### src/rtl/alu_pipe.sv
// Purpose: handshaked ALU with registered result, branch decision and N/Z/C/V flags, iterative MUL.
// Latency: 1 cycle accept-to-out_valid for non-MUL ops, WIDTH+1 cycles for MUL.
// Backpressure: in_ready drops while a multiply runs or a result is held with out_ready low.
module alu_pipe #(
  parameter int WIDTH = 16,
  parameter int CNTW  = $clog2(WIDTH) + 1
) (
  input  logic             clk,
  input  logic             reset_n,
  input  logic             in_valid,
  output logic             in_ready,
  input  logic [WIDTH-1:0] busA,
  input  logic [WIDTH-1:0] busB,
  input  logic [3:0]       ALUop,
  output logic             out_valid,
  input  logic             out_ready,
  output logic [WIDTH-1:0] result,
  output logic             branch,
  output logic [3:0]       flags
);

  localparam logic [3:0] OP_AND  = 4'h0;
  localparam logic [3:0] OP_OR   = 4'h1;
  localparam logic [3:0] OP_EOR  = 4'h2;
  localparam logic [3:0] OP_MUL  = 4'h3;
  localparam logic [3:0] OP_ADD  = 4'h4;
  localparam logic [3:0] OP_SUB  = 4'h5;
  localparam logic [3:0] OP_LSL  = 4'h6;
  localparam logic [3:0] OP_LSR  = 4'h7;
  localparam logic [3:0] OP_B    = 4'h8;
  localparam logic [3:0] OP_BL   = 4'h9;
  localparam logic [3:0] OP_CBZ  = 4'hA;
  localparam logic [3:0] OP_CBNZ = 4'hB;
  localparam logic [3:0] OP_ASR  = 4'hC;
  localparam logic [3:0] OP_PASS = 4'hF;

  localparam int              MSB      = WIDTH - 1;
  localparam logic [WIDTH-1:0] WIDTH_V = WIDTH'(WIDTH);
  localparam logic [CNTW-1:0]  CNT_LAST = CNTW'(WIDTH - 1);

  typedef enum logic [1:0] {
    S_IDLE,
    S_MULT,
    S_HOLD
  } state_t;

  state_t           state_q, state_d;
  logic [WIDTH-1:0] res_q, res_d;
  logic             br_q, br_d;
  logic [3:0]       flg_q, flg_d;
  logic [WIDTH-1:0] mcand_q, mcand_d;
  logic [WIDTH-1:0] mplier_q, mplier_d;
  logic [WIDTH-1:0] acc_q, acc_d;
  logic [CNTW-1:0]  cnt_q, cnt_d;

  logic [WIDTH:0]   add_w;
  logic [WIDTH:0]   sub_w;
  logic             big_sh;
  logic [WIDTH-1:0] op_res;
  logic             op_br;
  logic             op_c;
  logic             op_v;

  // Single-cycle evaluation of every opcode except MUL, plus branch decision.
  always_comb begin
    add_w  = {1'b0, busA} + {1'b0, busB};
    sub_w  = {1'b0, busA} - {1'b0, busB};
    // Shift distances are the full busB value, so anything >= WIDTH saturates.
    big_sh = (busB >= WIDTH_V);
    op_res = '0;
    op_c   = 1'b0;
    op_v   = 1'b0;
    case (ALUop)
      OP_AND: op_res = busA & busB;
      OP_OR:  op_res = busA | busB;
      OP_EOR: op_res = busA ^ busB;
      OP_ADD: begin
        op_res = add_w[WIDTH-1:0];
        op_c   = add_w[WIDTH];
        op_v   = (busA[MSB] == busB[MSB]) && (add_w[MSB] != busA[MSB]);
      end
      OP_SUB: begin
        op_res = sub_w[WIDTH-1:0];
        // Top bit of the widened difference is the borrow; C means no borrow.
        op_c   = ~sub_w[WIDTH];
        op_v   = (busA[MSB] != busB[MSB]) && (sub_w[MSB] != busA[MSB]);
      end
      OP_LSL:  op_res = big_sh ? '0 : (busA << busB);
      OP_LSR:  op_res = big_sh ? '0 : (busA >> busB);
      OP_ASR:  op_res = big_sh ? {WIDTH{busA[MSB]}} : WIDTH'($signed(busA) >>> busB);
      OP_PASS: op_res = busB;
      default: op_res = '0;
    endcase

    case (ALUop)
      OP_B, OP_BL: op_br = 1'b1;
      OP_CBZ:      op_br = (busB == '0);
      OP_CBNZ:     op_br = (busB != '0);
      default:     op_br = 1'b0;
    endcase
  end

  // Control FSM: handshake outputs, multiply iteration and result loading.
  always_comb begin
    state_d   = state_q;
    res_d     = res_q;
    br_d      = br_q;
    flg_d     = flg_q;
    mcand_d   = mcand_q;
    mplier_d  = mplier_q;
    acc_d     = acc_q;
    cnt_d     = cnt_q;
    in_ready  = 1'b0;
    out_valid = 1'b0;

    case (state_q)
      S_IDLE: in_ready = 1'b1;
      S_MULT: begin
        acc_d    = mplier_q[0] ? (acc_q + mcand_q) : acc_q;
        mcand_d  = mcand_q << 1;
        mplier_d = mplier_q >> 1;
        cnt_d    = cnt_q + 1'b1;
        if (cnt_q == CNT_LAST) begin
          res_d   = acc_d;
          br_d    = 1'b0;
          flg_d   = {acc_d[MSB], (acc_d == '0), 2'b00};
          state_d = S_HOLD;
        end
      end
      S_HOLD: begin
        out_valid = 1'b1;
        // Freeing the output slot in the same cycle lets a new op in without a bubble.
        in_ready  = out_ready;
        if (out_ready) begin
          state_d = S_IDLE;
        end
      end
      default: state_d = S_IDLE;
    endcase

    if (in_valid && in_ready) begin
      if (ALUop == OP_MUL) begin
        mcand_d  = busA;
        mplier_d = busB;
        acc_d    = '0;
        cnt_d    = '0;
        state_d  = S_MULT;
      end else begin
        res_d   = op_res;
        br_d    = op_br;
        flg_d   = {op_res[MSB], (op_res == '0), op_c, op_v};
        state_d = S_HOLD;
      end
    end
  end

  // State and datapath registers; reset aborts any multiply in flight.
  always_ff @(posedge clk or negedge reset_n) begin
    if (!reset_n) begin
      state_q  <= S_IDLE;
      res_q    <= '0;
      br_q     <= 1'b0;
      flg_q    <= 4'b0000;
      mcand_q  <= '0;
      mplier_q <= '0;
      acc_q    <= '0;
      cnt_q    <= '0;
    end else begin
      state_q  <= state_d;
      res_q    <= res_d;
      br_q     <= br_d;
      flg_q    <= flg_d;
      mcand_q  <= mcand_d;
      mplier_q <= mplier_d;
      acc_q    <= acc_d;
      cnt_q    <= cnt_d;
    end
  end

  assign result = res_q;
  assign branch = br_q;
  assign flags  = flg_q;

endmodule

### config.mk
export PLATFORM = ihp-sg13g2
export DESIGN_NAME = alu_pipe
export DESIGN_NICKNAME = d
export VERILOG_FILES = /design/src/rtl/alu_pipe.sv
export SDC_FILE = /design/constraint.sdc
export NUM_CORES = 1
export LEC_CHECK = 0
export BUFFER_PORTS_ARGS = -buffer_cell sg13g2_buf_2
export CAP_MARGIN = 20
export CORE_MARGIN = 20
export CORE_UTILIZATION = 50
export DETAILED_ROUTE_END_ITERATION = 12
export GPL_TIMING_DRIVEN = 0
export PLACE_DENSITY_LB_ADDON = 0.25
export REMOVE_ABC_BUFFERS = 1
export SLEW_MARGIN = 20
export SYNTH_ARGS = -nofsm -noshare
export SYNTH_HDL_FRONTEND = slang
export SYNTH_SLANG_ARGS = --single-unit
### constraint.sdc
create_clock -name clk -period 2 [get_ports clk]
set_input_delay 0.1 -clock clk [delete_from_list [all_inputs] [get_ports clk]]
set_output_delay 0.1 -clock clk [all_outputs]
set_load 0.05 [all_outputs]
### ihp-sg13g2_excerpts/config.mk
# Excerpt of ihp-sg13g2/config.mk
# The design's config.mk overrides what is set with ?=.
export DONT_USE_CELLS += \
sg13g2_lgcp_1 \
sg13g2_sighold \
sg13g2_slgcp_1 \
sg13g2_dfrbp_2
export CORE_MARGIN ?= 17.5
export PLACE_DENSITY ?= 0.65
export MIN_ROUTING_LAYER    ?= Metal2
export MAX_ROUTING_LAYER    ?= Metal5
### ihp-sg13g2_excerpts/tech.lef
# Excerpt of ihp-sg13g2/lef/sg13g2_tech.lef
LAYER Metal1
  TYPE ROUTING ;
  DIRECTION HORIZONTAL ;
  PITCH 0.42 ;
  WIDTH 0.16 ;
END Metal1
LAYER Metal2
  TYPE ROUTING ;
  DIRECTION VERTICAL ;
  PITCH 0.48 ;
  WIDTH 0.20 ;
END Metal2
LAYER Metal3
  TYPE ROUTING ;
  DIRECTION HORIZONTAL ;
  PITCH 0.42 ;
  WIDTH 0.20 ;
END Metal3
LAYER Metal4
  TYPE ROUTING ;
  DIRECTION VERTICAL ;
  PITCH 0.48 ;
  WIDTH 0.20 ;
END Metal4
LAYER Metal5
  TYPE ROUTING ;
  DIRECTION HORIZONTAL ;
  PITCH 0.42 ;
  WIDTH 0.20 ;
END Metal5
# Excerpt of ihp-sg13g2/lef/sg13g2_stdcell.lef
SITE CoreSite
  CLASS CORE ;
  SIZE 0.48 BY 3.78 ;
END CoreSite
### ihp-sg13g2_excerpts/setRC.tcl
# Excerpt of ihp-sg13g2/setRC.tcl
# Resistance in kohm and capacitance in pF, per um of wire. Final timing uses extracted values instead.
set_layer_rc -layer Metal2 -resistance 2.53519E-03 -capacitance 1.69121E-04
set_layer_rc -layer Metal3 -resistance 1.54329E-03 -capacitance 1.82832E-04
set_layer_rc -layer Metal4 -resistance 6.31424E-04 -capacitance 1.66454E-04
set_layer_rc -layer Metal5 -resistance 6.84051E-04 -capacitance 8.57431E-05
set_wire_rc -signal -resistance 2.07259E-03 -capacitance 1.73072E-04
set_wire_rc -clock -resistance 2.48603E-03 -capacitance 1.44812E-04
### ihp-sg13g2_excerpts/cells.lib
/* An excerpt, not the whole library; the values are those that the flow read. It holds, for a
   selection of cell families, the type with the most instances after synthesis (run 1). It also
   covers part of the worst setup path after synthesis (run 1). Some of that path's arcs have their
   delay table, in full. Where several tables fit an arc's edges, the slowest sets its delay; tables
   that set no delay on this path are left out. Everything else is left out. */
/* ihp-sg13g2/lib/sg13g2_stdcell_typ_1p20V_25C.lib */
library (sg13g2_stdcell_typ_1p20V_25C) {
  delay_model : table_lookup;
  capacitive_load_unit (1,pf);
  leakage_power_unit : "1pW";
  time_unit : "1ns";
  voltage_unit : "1V";
  input_threshold_pct_fall : 50;
  input_threshold_pct_rise : 50;
  nom_temperature : 25;
  nom_voltage : 1.2;
  output_threshold_pct_fall : 50;
  output_threshold_pct_rise : 50;
  slew_lower_threshold_pct_fall : 20;
  slew_lower_threshold_pct_rise : 20;
  slew_upper_threshold_pct_fall : 80;
  slew_upper_threshold_pct_rise : 80;
  operating_conditions (sg13g2_stdcell_typ_1p20V_25C) {
    process : 1;
    temperature : 25;
    voltage : 1.2;
  }
  lu_table_template (TIMING_DELAY_7x7ds1) {
    variable_1 : input_net_transition;
    variable_2 : total_output_net_capacitance;
  }
  cell (sg13g2_a221oi_1) {
    area : 14.5152;
    pin (Y) {
      direction : "output";
      function : "!((A1*A2)+(B1*B2)+C1)";
      timing () {
        related_pin : "B1";
        timing_sense : negative_unate;
        timing_type : combinational;
        when : "(A1 * !A2 * B2 * !C1)";
        cell_fall (TIMING_DELAY_7x7ds1) {
          index_1 ("0.0186, 0.0966, 0.174, 0.3294, 0.6408, 1.263, 2.5074");
          index_2 ("0.001, 0.0234, 0.039, 0.0648, 0.108, 0.18, 0.3");
          values ( \
            "0.0456987, 0.140543, 0.204977, 0.311165, 0.488858, 0.783945, 1.27583", \
            "0.0772352, 0.182867, 0.247744, 0.354006, 0.531577, 0.826971, 1.31864", \
            "0.0973099, 0.22022, 0.288454, 0.39594, 0.573366, 0.868583, 1.36089", \
            "0.125271, 0.279726, 0.35872, 0.474954, 0.656384, 0.951571, 1.4426", \
            "0.164035, 0.369101, 0.468489, 0.607673, 0.810948, 1.11896, 1.61198", \
            "0.214233, 0.495308, 0.626451, 0.807252, 1.05676, 1.41303, 1.94152", \
            "0.276867, 0.662791, 0.844992, 1.08689, 1.41815, 1.86809, 2.49803" \
          );
        }
      }
    }
    pin (A1) {
      direction : "input";
      capacitance : 0.00296655;
    }
    pin (A2) {
      direction : "input";
      capacitance : 0.00300247;
    }
    pin (B1) {
      direction : "input";
      capacitance : 0.00292453;
    }
    pin (B2) {
      direction : "input";
      capacitance : 0.00302059;
    }
    pin (C1) {
      direction : "input";
      capacitance : 0.0028559;
    }
  }
  cell (sg13g2_nand2_1) {
    area : 7.2576;
    cell_leakage_power : 81.2456;
    pin (Y) {
      direction : "output";
      function : "!(A*B)";
    }
    pin (A) {
      direction : "input";
      capacitance : 0.00288593;
    }
    pin (B) {
      direction : "input";
      capacitance : 0.00297812;
    }
  }
  cell (sg13g2_nor2_1) {
    area : 7.2576;
    cell_leakage_power : 82.9235;
    pin (Y) {
      direction : "output";
      function : "!(A+B)";
    }
    pin (A) {
      direction : "input";
      capacitance : 0.00304068;
    }
    pin (B) {
      direction : "input";
      capacitance : 0.00291906;
    }
  }
  cell (sg13g2_o21ai_1) {
    area : 9.072;
    cell_leakage_power : 126.64;
    pin (Y) {
      direction : "output";
      function : "!((A1+A2)*B1)";
    }
    pin (A1) {
      direction : "input";
      capacitance : 0.00337155;
    }
    pin (A2) {
      direction : "input";
      capacitance : 0.0033406;
    }
    pin (B1) {
      direction : "input";
      capacitance : 0.00320963;
    }
  }
  cell (sg13g2_xnor2_1) {
    area : 14.5152;
    pin (Y) {
      direction : "output";
      function : "!(A^B)";
      timing () {
        related_pin : "B";
        timing_sense : non_unate;
        timing_type : combinational;
        cell_rise (TIMING_DELAY_7x7ds1) {
          index_1 ("0.0186, 0.0966, 0.174, 0.3294, 0.6408, 1.263, 2.5074");
          index_2 ("0.001, 0.0234, 0.039, 0.0648, 0.108, 0.18, 0.3");
          values ( \
            "0.04714, 0.18021, 0.270233, 0.418857, 0.667403, 1.08137, 1.77114", \
            "0.0754391, 0.216223, 0.306536, 0.455278, 0.70431, 1.11826, 1.80917", \
            "0.0931871, 0.250497, 0.341779, 0.490536, 0.739384, 1.15429, 1.84316", \
            "0.117208, 0.310498, 0.410206, 0.56315, 0.812356, 1.22616, 1.91621", \
            "0.149833, 0.402467, 0.524303, 0.697577, 0.959387, 1.37655, 2.06584", \
            "0.191337, 0.52849, 0.685582, 0.903255, 1.20989, 1.66133, 2.36013", \
            "0.243792, 0.692733, 0.905899, 1.19166, 1.58563, 2.13011, 2.91259" \
          );
        }
      }
    }
    pin (A) {
      direction : "input";
      capacitance : 0.00562179;
    }
    pin (B) {
      direction : "input";
      capacitance : 0.00508831;
    }
  }
}
# Word-level counts from Yosys, hierarchy flattened
# Cells that the tools add are included.
# word_totals
ff_bits,76
input_bits,40
out_inout_bits,23
elab_cells,93
# op_classes
addsub,4
n_lt_le_gt_ge,1
eq_ne,23
n_shift,3
muxes,39
bitwise,4
n_reduce_logical,11
# ops
op,n
$mux W16,17
$pmux W16 S9,1
$logic_not A16 Y1,3
$eq A4 B4 Y1 const B,6
$add A16 B16 Y17,1
$sub A16 B16 Y17,1
$add A16 B16 Y16,1
$and A16 B16 Y16,1
$eq A4 B3 Y1 const B,4
$ge A16 B5 Y1 const B,1
$mux W4,4
$or A16 B16 Y16,1
$reduce_bool A16 Y1,1
$shl A16 B16 Y16,1
$shr A16 B16 Y16,1
$sshr A16 B16 Y16,1
$xor A16 B16 Y16,1
$mux W5,3
$eq A4 B2 Y1 const B,2
$mux W2,4
$ne A3 B3 Y1 const B,2
$pmux W1 S2,3
$pmux W2 S3,1
$add A5 B1 Y5 const B,1
other kinds (15),23

# Logic depth before layout (Yosys ltp)
# Gate-level depths: netlist (run 1).
# logic_depth
word_depth,7
mapped_depth,16
mapped_depth_nobuf,12

# Worst setup path before layout (run 1)
# Ideal clock, no wire load.
# synth_timing
kind,register to register
from,register mcand_q[0]
to,"register flg_q[2], in the netlist flags[2]"
setup_time_ns,0.122
arrival_ns,1.903
required_ns,1.878
setup_slack_ns,-0.024
path_stages_with_launch,15
path_buffers,2
period_less_slack_ns,2.024
path_cell_list,dfrbpq_1 buf_16 nand3_1 a221oi_1 nor2_2 a221oi_1 a21o_2 a221oi_1 buf_4 xnor2_1 nor2_2 xnor2_1 and4_1 nand4_1 nand3_1
# synth_between
elab_chain_cells,7
# synth_lines
item,line_no,source
from (decl),51,"logic [WIDTH-1:0] mcand_q, mcand_d;"
from (signal assigned),173,mcand_q <= mcand_d;
$add A16 B16 Y16 *,119,acc_d = mplier_q[0] ? (acc_q + mcand_q) : acc_q;
$mux W16 *,119,
$logic_not A16 Y1 *,126,"flg_d = {acc_d[MSB], (acc_d == '0), 2'b00};"
$mux W4 *,123,if (cnt_q == CNT_LAST) begin
$mux W4 *,116,case (state_q)
$mux W4,142,if (ALUop == OP_MUL) begin
$mux W4 *,141,if (in_valid && in_ready) begin
named net flg_d[2],50,"logic [3:0] flg_q, flg_d;"
to (signal assigned),172,flg_q <= flg_d;
to (decl),50,
# The timed path passes the listed nets; every way through them passes the cells marked *.
# A chain may end at the register's enable or synchronous reset.

# Worst setup path in the final report (run 1)
# layout_timing
from,input busB[0]
to,"register flg_q[2], in the netlist flags[2]"
# layout_between
elab_chain_cells,6
word_cells_on_any_way,16
classes_between,add/sub: 2; order compare: 1; shift: 3; mux: 6; bitwise: 3; reduce/logical: 1
# layout_lines
item,line_no,source
from (decl),13,"input logic [WIDTH-1:0] busB,"
$ge A16 B5 Y1 (tied with other cells),69,big_sh = (busB >= WIDTH_V);
"$mux W16, on equally long branches","90, 88, 89",
$pmux W16 S9 *,73,case (ALUop)
$logic_not A16 Y1 *,151,"flg_d = {op_res[MSB], (op_res == '0), op_c, op_v};"
$mux W4 *,142,
$mux W4 *,141,
named net flg_d[2],50,
# Marks and branches as above.

# The excerpt's cells in the synthesized netlist (run 1)
# synth_cells_by_type
cell_type,n,total_area_um2
nand2_1,201,1458.8
o21ai_1,122,1106.8
nor2_1,113,820.1
xnor2_1,43,624.2
a221oi_1,40,580.6
other types (33),797,11579.1
all cells,1316,16169.5

# Slew, load and delay along the worst setup path after synthesis (run 1)
# Ideal clock, no wire load.
# synth_path_start
kind,register to register
launch_clk_at_ns,0.0000
# synth_path_arcs
cell_type,pins,edge_in_out,input_slew_ns,load_cap_pF,cell_delay_ns,t_out_ns
dfrbpq_1,CLK->Q,rise->rise,0.0000,0.0173,0.1948,0.1948
buf_16,A->X,rise->rise,0.0798,0.0209,0.0895,0.2844
nand3_1,B->Y,rise->fall,0.0221,0.0090,0.1030,0.3873
a221oi_1,B2->Y,fall->rise,0.0976,0.0123,0.2378,0.6251
nor2_2,B->Y,rise->fall,0.2221,0.0113,0.0855,0.7106
a221oi_1,A2->Y,fall->rise,0.0614,0.0138,0.2498,0.9604
a21o_2,A1->X,rise->rise,0.2394,0.0144,0.1918,1.1522
a221oi_1,B1->Y,rise->fall,0.0532,0.0036,0.0710,1.2232
buf_4,A->X,fall->fall,0.0898,0.0166,0.1076,1.3308
xnor2_1,B->Y,fall->fall,0.0300,0.0055,0.0949,1.4256
nor2_2,B->Y,fall->rise,0.0543,0.0051,0.0541,1.4797
xnor2_1,B->Y,rise->rise,0.0456,0.0090,0.1053,1.5850
and4_1,A->X,rise->rise,0.1073,0.0031,0.1552,1.7402
nand4_1,D->Y,rise->fall,0.0404,0.0029,0.1050,1.8452
nand3_1,C->Y,fall->rise,0.0819,0.0014,0.0574,1.9026
# synth_path_end
arrival_ns,1.9026
required_ns,1.8783
setup_slack_ns,-0.0244

==> results of run 1 <==
## per-layer routing
layer   routed length, um  up-vias  share of wire
Metal1                  -     5152              -
Metal2              22650     5250           0.45
Metal3              21440      888           0.42
Metal4               6055       43           0.12
Metal5                353        -         0.0070
## path summary, 6_finish.rpt
| path | cells after the start | endpoint |
|---|---|---|
| setup reg to reg | 25 | result[13]$_DFF_PN0_ |
| hold / removal | 4 | state_q[1]$_DFFE_PN0P_ |
| setup / recovery | 19 | flags[2]$_DFF_PN0_ |
| max in group asynchronous | 5 | mplier_q[4]$_DFF_PN0_ |
| hold reg to reg | 2 | mplier_q[2]$_DFF_PN0_ |
| min in group asynchronous | 2 | mplier_q[3]$_DFF_PN0_ |
## kinds of logic after synthesis
kind of cell    Yosys count  synth area share
buf+inv                 191           0.09908
simple gates            569            0.2986
xor+xnor                 63           0.05655
compound gates          343            0.2177
mux                      74           0.09785
flops                    76            0.2303
## power breakdown
part | total (W) | internal, W | switching, W
registers | 0.00288 | 0.00262 | 0.000264
clock network | 0.00172 | 0.00120 | 0.000514
logic | 0.00234 | 0.000981 | 0.00136
total | 0.00694 | 0.00480 | 0.00214
## state kept, by name (all words and copies together) (netlist names)
| signal | cells |
|---|---|
| acc_q | 16 |
| branch | 1 |
| cnt_q | 5 |
| flags | 4 |
| mcand_q | 16 |
| mplier_q | 16 |
| result | 16 |
| state_q | 2 |
## what timing repair did
action                     in CTS  in global routing
setup buffers                 147                 11
cloned                          0                  0
resized for setup             187                 38
setup endpoints to repair      56                 43
pin swaps                      65                 37
## worst max-delay path, stage by stage
cell and delay (ps):
buf_16 60, buf_16 70, buf_16 70, buf_16 70, buf_16 70, buf_16 70
mux2_1 140, buf_1 90, mux2_1 130, a22oi_1 130, nor2_1 80, a21oi_1 80
o21ai_1 120, a221oi_1 210, nand3_1 230, nor4_2 190, and4_2 210, nand4_1 160
nand3_1 90
## area by class of cell
class / instances / area (um2) / area share
multi-input cells: 1049 / 11090 / 0.5709
flip-flops and latches: 76 / 3743 / 0.1928
repair buffers: 361 / 3527 / 0.1816
clock buffers: 17 / 749.3 / 0.03859
inverters: 51 / 290.3 / 0.01495
clock inverters: 4 / 21.77 / 0.001121
## cell usage in the layout, fill, tap and decap left out, types with 19 or more instances in the layout
master / Yosys / routed
a21o_1: 22 / 19
a21oi_1: 99 / 89
a221oi_1: 40 / 40
a22oi_1: 59 / 59
buf_1: 100 / 204
buf_16: 2 / 24
buf_2: 22 / 108
buf_4: 8 / 29
dfrbpq_1: 76 / 65
inv_1: 49 / 48
mux2_1: 62 / 60
nand2_1: 201 / 192
nand2b_1: 28 / 28
nand3_1: 69 / 69
nand4_1: 30 / 30
nor2_1: 113 / 102
nor2b_1: 23 / 20
nor3_1: 23 / 20
o21ai_1: 122 / 122
xnor2_1: 43 / 43
xor2_1: 20 / 20
## through the flow
step / util / setup slack [ps]
floorplan: - / -868.9
global placement: 0.4938 / -2143
detailed placement: 0.5317 / -1753
CTS: 0.6188 / -37.39
global route: 0.6221 / -294.7
finish: 0.6221 / -207.8
==> metrics.csv, run 1 <==
metric;value;unit
Synth top cells by count;nand2_1, o21ai_1, nor2_1;
Power Total;0.006941;W
Worst EP required;2170;ps
Max rail drop VDD;12.32;mV
max-fanout violation count;1;
chip height;219.8;um
H-Tree Depth;4;
antenna-violating nets left;0;
first-pass GRT wire length;74800;um
Worst Setup Start Kind;input pin;
ANT cells;0;
Fin Clk Skew;9.129;ps
Area contributors post-synth;dfrbpq_1, nand2_1, mux2_1, o21ai_1, a21oi_1;
clk slew on worst S/H paths;30;ps
Die ar.;48330;um2
Detailed Route Iter0 Violations;1143;
Hold Fails Final Rpt;0;
Syn Inst Count;1316;
placed insts;1401;
Crit. End Element;register;
Power Density;357.5;nW/um2
fmax;452.9;MHz
slew at the pin with the worst max-slew slack;379.1;ps
vias per cell;7.274;
Final Instance Area;19420;um2
grt Metal2 use;0.3302;
routability congestion estimate;0.5146;
Area Growth Syn to Fin;20.07;%
max-slew violation count;0;
Syn Area/Cell;12.29;um2
clock root cell;buf_8;
Cell Area, Synth;16170;um2
top-count cell post-synth;nand2_1;
post-route setup slack;-207.8;ps
Slew headroom;0.8488;
launch point of the worst path;busB[0];
post-synthesis sequential area ratio;0.2303;
drt first pass iters;5;
vias in the first global route;10390;
share of cells above drive strength 1;0.1630;
Worst Hold Class;in2reg;
Worst Path Max Fanout;8;
outcome;finished, violations left;
GRT Total Usage;0.1354;
Layout Nets;1596;
flops & latches, synth;76;
Max Cap Viol;0;
CTS tree;built;
Tcrit/Tclk final;1.104;
tap cell count;0;
failing checks;fanout limit, setup timing;
r2r setup slk;-160;ps
top-area cell type share of the netlist area;0.2303;
# hold bufs at CTS;0;
largest net degree at the start of global routing;17;
Top FF cell, synth;dfrbpq_1;
Ports;63;
final global-route overflow total;0;
Setup violations, final;6;
GR Util Metal4;0.01983;
Sink Count;76;
YS warnings;1;
hold path startpoint;out_ready;
Layout fillers;1706;
Vias;11330;
Hold WS;41.12;ps
num rows;46;
initial antenna violation count;0;
P_leak;856.5;nW
post-synth top area cell;dfrbpq_1;
cts bufs inserted;17;
RSZ-0062 raised after global routing;yes;
post-DP HPWL;37910;um
reg-to-reg startpoint;state_q[1]$_DFFE_PN0P_;
DP Area;16600;um2
grt Metal3 use;0.2070;
number of I/O port buffers;62;
grt peak-use layer;Metal2;
core area;31210;um2
Die Width;219.8;um
clock buffer depth;2;
Post-route DRC;0;
Setup TNS Final;-652.8;ps
post-synth cell types;38;
Wirelength per Cell;32.41;um
DRT Wirelength;50500;um
worst skew pair latency;300;ps
initial core utilization;0.5181;
Worst EP arrival;2380;ps
Finished Layout Cells;1558;
critical path type;in2reg;
minimum clock period;2208;ps
Note: power is estimated with default switching activity, not from simulation.
==> inputs of run 2 (changes only) <==
CELL_PAD_IN_SITES_DETAIL_PLACEMENT = 1   (was not set)
CELL_PAD_IN_SITES_GLOBAL_PLACEMENT = 2   (was not set)
CORE_UTILIZATION = 36   (was 50)
==> run 2 against run 1 <==
  * The run still ends with fanout limit, setup timing unresolved
  * Worst setup slack gained 51 ps
  * Clock skew shrank 1.1 ps
  * Die area grew 31%
  * Register-to-register slack is essentially flat
  * Utilization shrank 18 points
  * Largest power group unchanged
==> metrics.csv, run 2 (same netlist as run 1, synthesis figures left out) <==
metric;value;unit;change
minimum clock period;2157;ps;-50.53 ps
placed insts;1401;;unchanged
initial core utilization;0.3675;;-0.1506
clock root cell;buf_8;;
Die ar.;63480;um2;+31%
Setup violations, final;7;;+1
Crit. End Element;register;;
share of cells above drive strength 1;0.1739;;+0.01086
Wirelength per Cell;35.69;um;+10%
Die Width;251.9;um;+15%
commonest non-fill, non-tap cell in the layout;nand2_1;;
tap cell count;0;;unchanged
Hold Fails Final Rpt;0;;unchanged
drt first pass iters;4;;-1
wire length on Metal2;27900;um;+23%
Post-route DRC;0;;unchanged
Sink Count;76;;unchanged
Fin Clk Skew;8.018;ps;-1.111 ps
Finished Layout Cells;1547;;-0.71%
vias in the first global route;10950;;+5.4%
largest net degree at the start of global routing;17;;unchanged
max-fanout violation count;1;;unchanged
Worst EP required;2170;ps;about the same
most frequent cells in the layout;nand2_1, buf_1, o21ai_1;;
Detailed Route Iter0 Violations;747;;-35%
routability congestion estimate;0.5030;;-2.3%
GRT Total Usage;0.1140;;-0.02147
Worst Path Max Fanout;4;;-4
Max rail drop VDD;6.666;mV;-46%
antenna-violating nets left;0;;unchanged
cts bufs inserted;17;;unchanged
Worst Setup Start Kind;register;;
worst skew pair latency;300;ps;about the same
post-route setup slack;-157.3;ps;+50.53 ps
DP Area;16600;um2;unchanged
number of I/O port buffers;62;;unchanged
clock buffer depth;2;;unchanged
outcome;finished, violations left;;
ANT cells;0;;unchanged
slew at the pin with the worst max-slew slack;446.7;ps;+67.62 ps
initial antenna violation count;0;;unchanged
CTS tree;built;;
max-slew violation count;0;;unchanged
Tcrit/Tclk final;1.079;;-0.02527
Worst Hold Class;in2reg;;
core area;44010;um2;+41%
Ports;63;;unchanged
Worst EP arrival;2330;ps;-50 ps
post-DP HPWL;43330;um;+14%
chip height;251.9;um;+15%
fmax;463.5;MHz;+2.3%
failing checks;fanout limit, setup timing;;
Area Growth Syn to Fin;19.29;%;
Setup TNS Final;-485.3;ps;+167.5 ps
final global-route overflow total;0;;unchanged
H-Tree Depth;4;;unchanged
DR WL Metal4;2865;um;-53%
Layout Nets;1585;;-0.69%
RSZ-0062 raised after global routing;yes;;
clk slew on worst S/H paths;30;ps;about the same
Slew headroom;0.8218;;-0.02697
Vias;10720;;-5.4%
Finished Core Util;0.4383;;-0.1837
P_leak;1495;nW;+75%
DRT Wirelength;55210;um;+9.3%
Metal3 routed WL;24360;um;+14%
first-pass GRT wire length;81890;um;+9.5%
Max Cap Viol;0;;unchanged
vias per cell;6.931;;-4.7%
critical path type;reg2reg;;
Power Density;362.6;nW/um2;+1.5%
uppermost layer routed;Metal5;;
Final Instance Area;19290;um2;-0.65%
num rows;55;;+20%
## run 2: path summary, 6_finish.rpt
check / end / from / depth (start not counted) / slack (ps)
max in group asynchronous: mcand_q[15]$_DFF_PN0_ / reset_n / 4 / 1170
min in group asynchronous: mcand_q[6]$_DFF_PN0_ / reset_n / 2 / 210
setup / recovery: flags[2]$_DFF_PN0_ / mcand_q[0]$_DFF_PN0_ / 15 / -160
setup reg to reg: flags[2]$_DFF_PN0_ / mcand_q[0]$_DFF_PN0_ / 15 / -160
hold reg to reg: mplier_q[7]$_DFF_PN0_ / mplier_q[7]$_DFF_PN0_ / 2 / 290
hold / removal: state_q[1]$_DFFE_PN0P_ / out_ready / 4 / 20
## run 2: metal layers
| metal | up-vias | GRT usage |
|---|---|---|
| Metal5 | - | 0 |
| Metal4 | 11 | 0.006283 |
| Metal3 | 361 | 0.1789 |
| Metal2 | 5199 | 0.2818 |
| Metal1 | 5152 | - |
## run 2: area by class of cell
cell class                      instances  area, um2
Fill cell                            3321      24720
Timing Repair Buffer                  350       3380
Clock buffer                           17      749.3
Multi-Input combinational cell       1049      11110
Inverter                               51      288.5
Clock inverter                          4      21.77
Sequential cell                        76       3738
## run 2: power by group
group / internal [W] / switching, W / total (W)
Clock: 0.00120 / 0.000555 / 0.00176
Sequential: 0.00261 / 0.000273 / 0.00289
Combinational: 0.000986 / 0.00137 / 0.00235
Total: 0.00480 / 0.00219 / 0.00700
## run 2: what timing repair did
| action | in CTS | in global routing |
|---|---|---|
| hold buffers | 1 | 0 |
| setup buffers | 111 | 37 |
| cloned | 0 | 0 |
| pin swaps | 68 | 48 |
| endpoints found under the hold margin | 1 | 0 |
| resized for setup | 180 | 49 |
| endpoints found under the setup margin | 57 | 40 |
## run 2: metrics by stage
stage               setup WS [ps]  hold slack [ps]  power, W
floorplan                  -868.9            197.0  0.004085
global placement            -2387            277.7  0.004704
detailed placement          -1291            281.1  0.004844
CTS                        -110.6            8.452  0.006894
global route               -331.3            10.95  0.007329
finish                     -157.3            20.72  0.006996
## run 2: worst max-delay path: stages, from the launching register on
cell	delay, ps
dfrbpq_2	200
nand3_1	120
a221oi_1	190
buf_2	130
nor2_2	50
a221oi_1	160
buf_2	140
a21o_1	150
a221oi_1	90
buf_2	120
xnor2_1	110
nor2_2	60
xnor2_1	130
and4_1	210
nand4_1	120
nand3_1	60
==> inputs of run 3 (changes only) <==
CTS_BUF_LIST = sg13g2_buf_4   (was not set)
==> run 3 against run 2 <==
  * Clock skew increased by 2.1 ps
  * Wire length increased by 0.76%
  * Register-to-register slack got worse by 30 ps
  * Utilization decreased by 1.0 points
  * Highest routed layer unchanged
  * Worst hold slack improved by 17 ps
  * Sequential share of layout area increased by 0.46 points
  * The flow still finishes with violations (fanout limit, setup timing)
  * Critical endpoint unchanged
  * Non-clock buffer count increased by 10
==> metrics.csv, run 3 (same netlist as run 1, synthesis figures left out) <==
metric;value;unit;change
outcome;finished, violations left;;
failing checks;fanout limit, setup timing;;
core area;44010;um2;unchanged
Post-route DRC;0;;unchanged
DRT Wirelength;55630;um;+0.76%
Power Density;321.2;nW/um2;-11%
initial core utilization;0.3675;;unchanged
Power Total;0.006051;W;-14%
routability congestion estimate;0.5030;;unchanged
Sw Pwr;0.002087;W;-4.9%
Tcrit/Tclk final;1.096;;+0.01697
r2r setup slk;-190;ps;-30 ps
Detailed Route Iter0 Violations;834;;+12%
slew at the pin with the worst max-slew slack;468.9;ps;+22.19 ps
RSZ-0062 raised after global routing;yes;;
Worst EP arrival;2360;ps;+30 ps
Fin Clk Skew;10.15;ps;+2.132 ps
CTS tree;built;;
final global-route overflow total;0;;unchanged
first-pass GRT wire length;82940;um;+1.3%
Worst Setup Start Kind;register;;
tap cell count;0;;unchanged
P_leak;1507;nW;+0.79%
Hold Fails Final Rpt;0;;unchanged
drt first pass iters;4;;unchanged
Wirelength per Cell;35.73;um;+0.12%
clk slew on worst S/H paths;50;ps;+20 ps
H-Tree Depth;4;;unchanged
post-route setup slack;-191.2;ps;-33.93 ps
commonest non-fill, non-tap cell in the layout;nand2_1;;
clock root cell;buf_4;;
Crit. End Element;register;;
Layout Nets;1595;;+0.63%
Switching Share;0.3448;;+0.03123
Setup violations, final;11;;+4
share of cells above drive strength 1;0.1696;;-0.004328
most frequent cells in the layout;nand2_1, buf_1, o21ai_1;;
vias in the first global route;11030;;+0.74%
post-DP HPWL;43330;um;unchanged
Finished Core Util;0.4281;;-0.01022
Worst Path Max Fanout;4;;unchanged
clock buffer depth;2;;unchanged
Final Instance Area;18840;um2;-2.3%
Ports;63;;unchanged
Die ar.;63480;um2;unchanged
cts bufs inserted;17;;unchanged
Max Cap Viol;0;;unchanged
Die Width;251.9;um;unchanged
num rows;55;;unchanged
pre-CTS WS;-1291;ps;unchanged
worst skew pair latency;290;ps;about the same
DP Area;16600;um2;unchanged
Max rail drop VDD;5.056;mV;-24%
Worst EP required;2170;ps;about the same
Worst Hold Class;in2reg;;
fmax;456.4;MHz;-1.5%
minimum clock period;2191;ps;+33.93 ps
initial antenna violation count;0;;unchanged
vias per cell;6.850;;-1.2%
antenna-violating nets left;0;;unchanged
Sink Count;76;;unchanged
Clock power frac;0.118;;-0.133
Seq pwr share;0.474;;+0.062
chip height;251.9;um;unchanged
Area Growth Syn to Fin;16.50;%;
Internal;0.003963;W;-17%
max-fanout violation count;1;;unchanged
critical path type;reg2reg;;
max-slew violation count;0;;unchanged
combinational power share;0.407;;+0.071
Slew headroom;0.8130;;-0.008850
ANT cells;0;;unchanged
Vias;10670;;-0.53%
Layout fillers;3361;;+1.2%
Setup TNS Final;-1235;ps;-749.6 ps
GRT Total Usage;0.1154;;+0.001483
number of I/O port buffers;62;;unchanged
largest net degree at the start of global routing;17;;unchanged
-- run 3: cell types whose count changed in the layout (fill, tap and decap cells not counted), moves of 2 or more --
cell           previous run  this run
buf_16                   17         0
buf_4                    34        50
buf_1                   181       192
buf_2                   112       110
dlygate4sd3_1             1         3
-- run 3: routing by layer --
layer   wire, um  part of all wire  track usage
Metal5       104            0.0019            0
Metal4      2796             0.050     0.007112
Metal3     24300              0.44       0.1794
Metal2     28430              0.51       0.2870
-- run 3: area by class of cell --
class	instances	area, um2	share of cell area
clock inverter	4	21.77	0.001156
timing repair buffer	360	3438	0.1825
inverter	51	288.5	0.01531
multi-input combinational	1049	11110	0.5896
clock buffer	17	246.8	0.01310
sequential	76	3738	0.1984
-- run 3: power groups by stage --
stage / registers, W / clock network (W) / logic [W]
2_1_floorplan: 0.00294 / 0 / 0.00115
3_3_place_gp: 0.00293 / 0 / 0.00177
3_5_place_dp: 0.00290 / 0 / 0.00194
4_1_cts: 0.00287 / 0.000721 / 0.00235
5_1_grt: 0.00291 / 0.000772 / 0.00270
6_report: 0.00287 / 0.000715 / 0.00247
-- run 3: path summary, 6_finish.rpt --
path / end / cells past startpoint / from
max: flags[2]$_DFF_PN0_ / 13 / mcand_q[0]$_DFF_PN0_
min: mplier_q[7]$_DFF_PN0_ / 3 / busB[7]
max reg2reg: flags[2]$_DFF_PN0_ / 13 / mcand_q[0]$_DFF_PN0_
min reg2reg: mplier_q[7]$_DFF_PN0_ / 2 / mplier_q[7]$_DFF_PN0_
max in group asynchronous: mcand_q[15]$_DFF_PN0_ / 4 / reset_n
min in group asynchronous: mcand_q[6]$_DFF_PN0_ / 2 / reset_n
-- run 3: stage by stage --
stage | hold slack (ps) | instances
floorplan | 197.0 | 1176
global placement | 277.7 | 1238
detailed placement | 281.1 | 1401
CTS | 7.475 | 1557
global route | 14.56 | 1557
finish | 37.30 | 1557
-- run 3: timing repair --
action	in CTS	in global routing
setup endpoints to repair	57	39
resized for setup	184	42
setup buffers	143	23
endpoints found under the hold margin	1	1
hold buffers	1	2
pin swaps	74	28
-- run 3: worst max-delay path: stages, from the launching register on --
cell	delay (ps)
dfrbpq_2	210
nand3_1	110
a221oi_1	170
buf_2	120
nor2_2	50
o21ai_1	220
nand2_1	150
mux2_1	150
or3_1	160
xnor2_1	150
nor4_2	200
and4_1	220
nand4_1	120
nand3_1	60
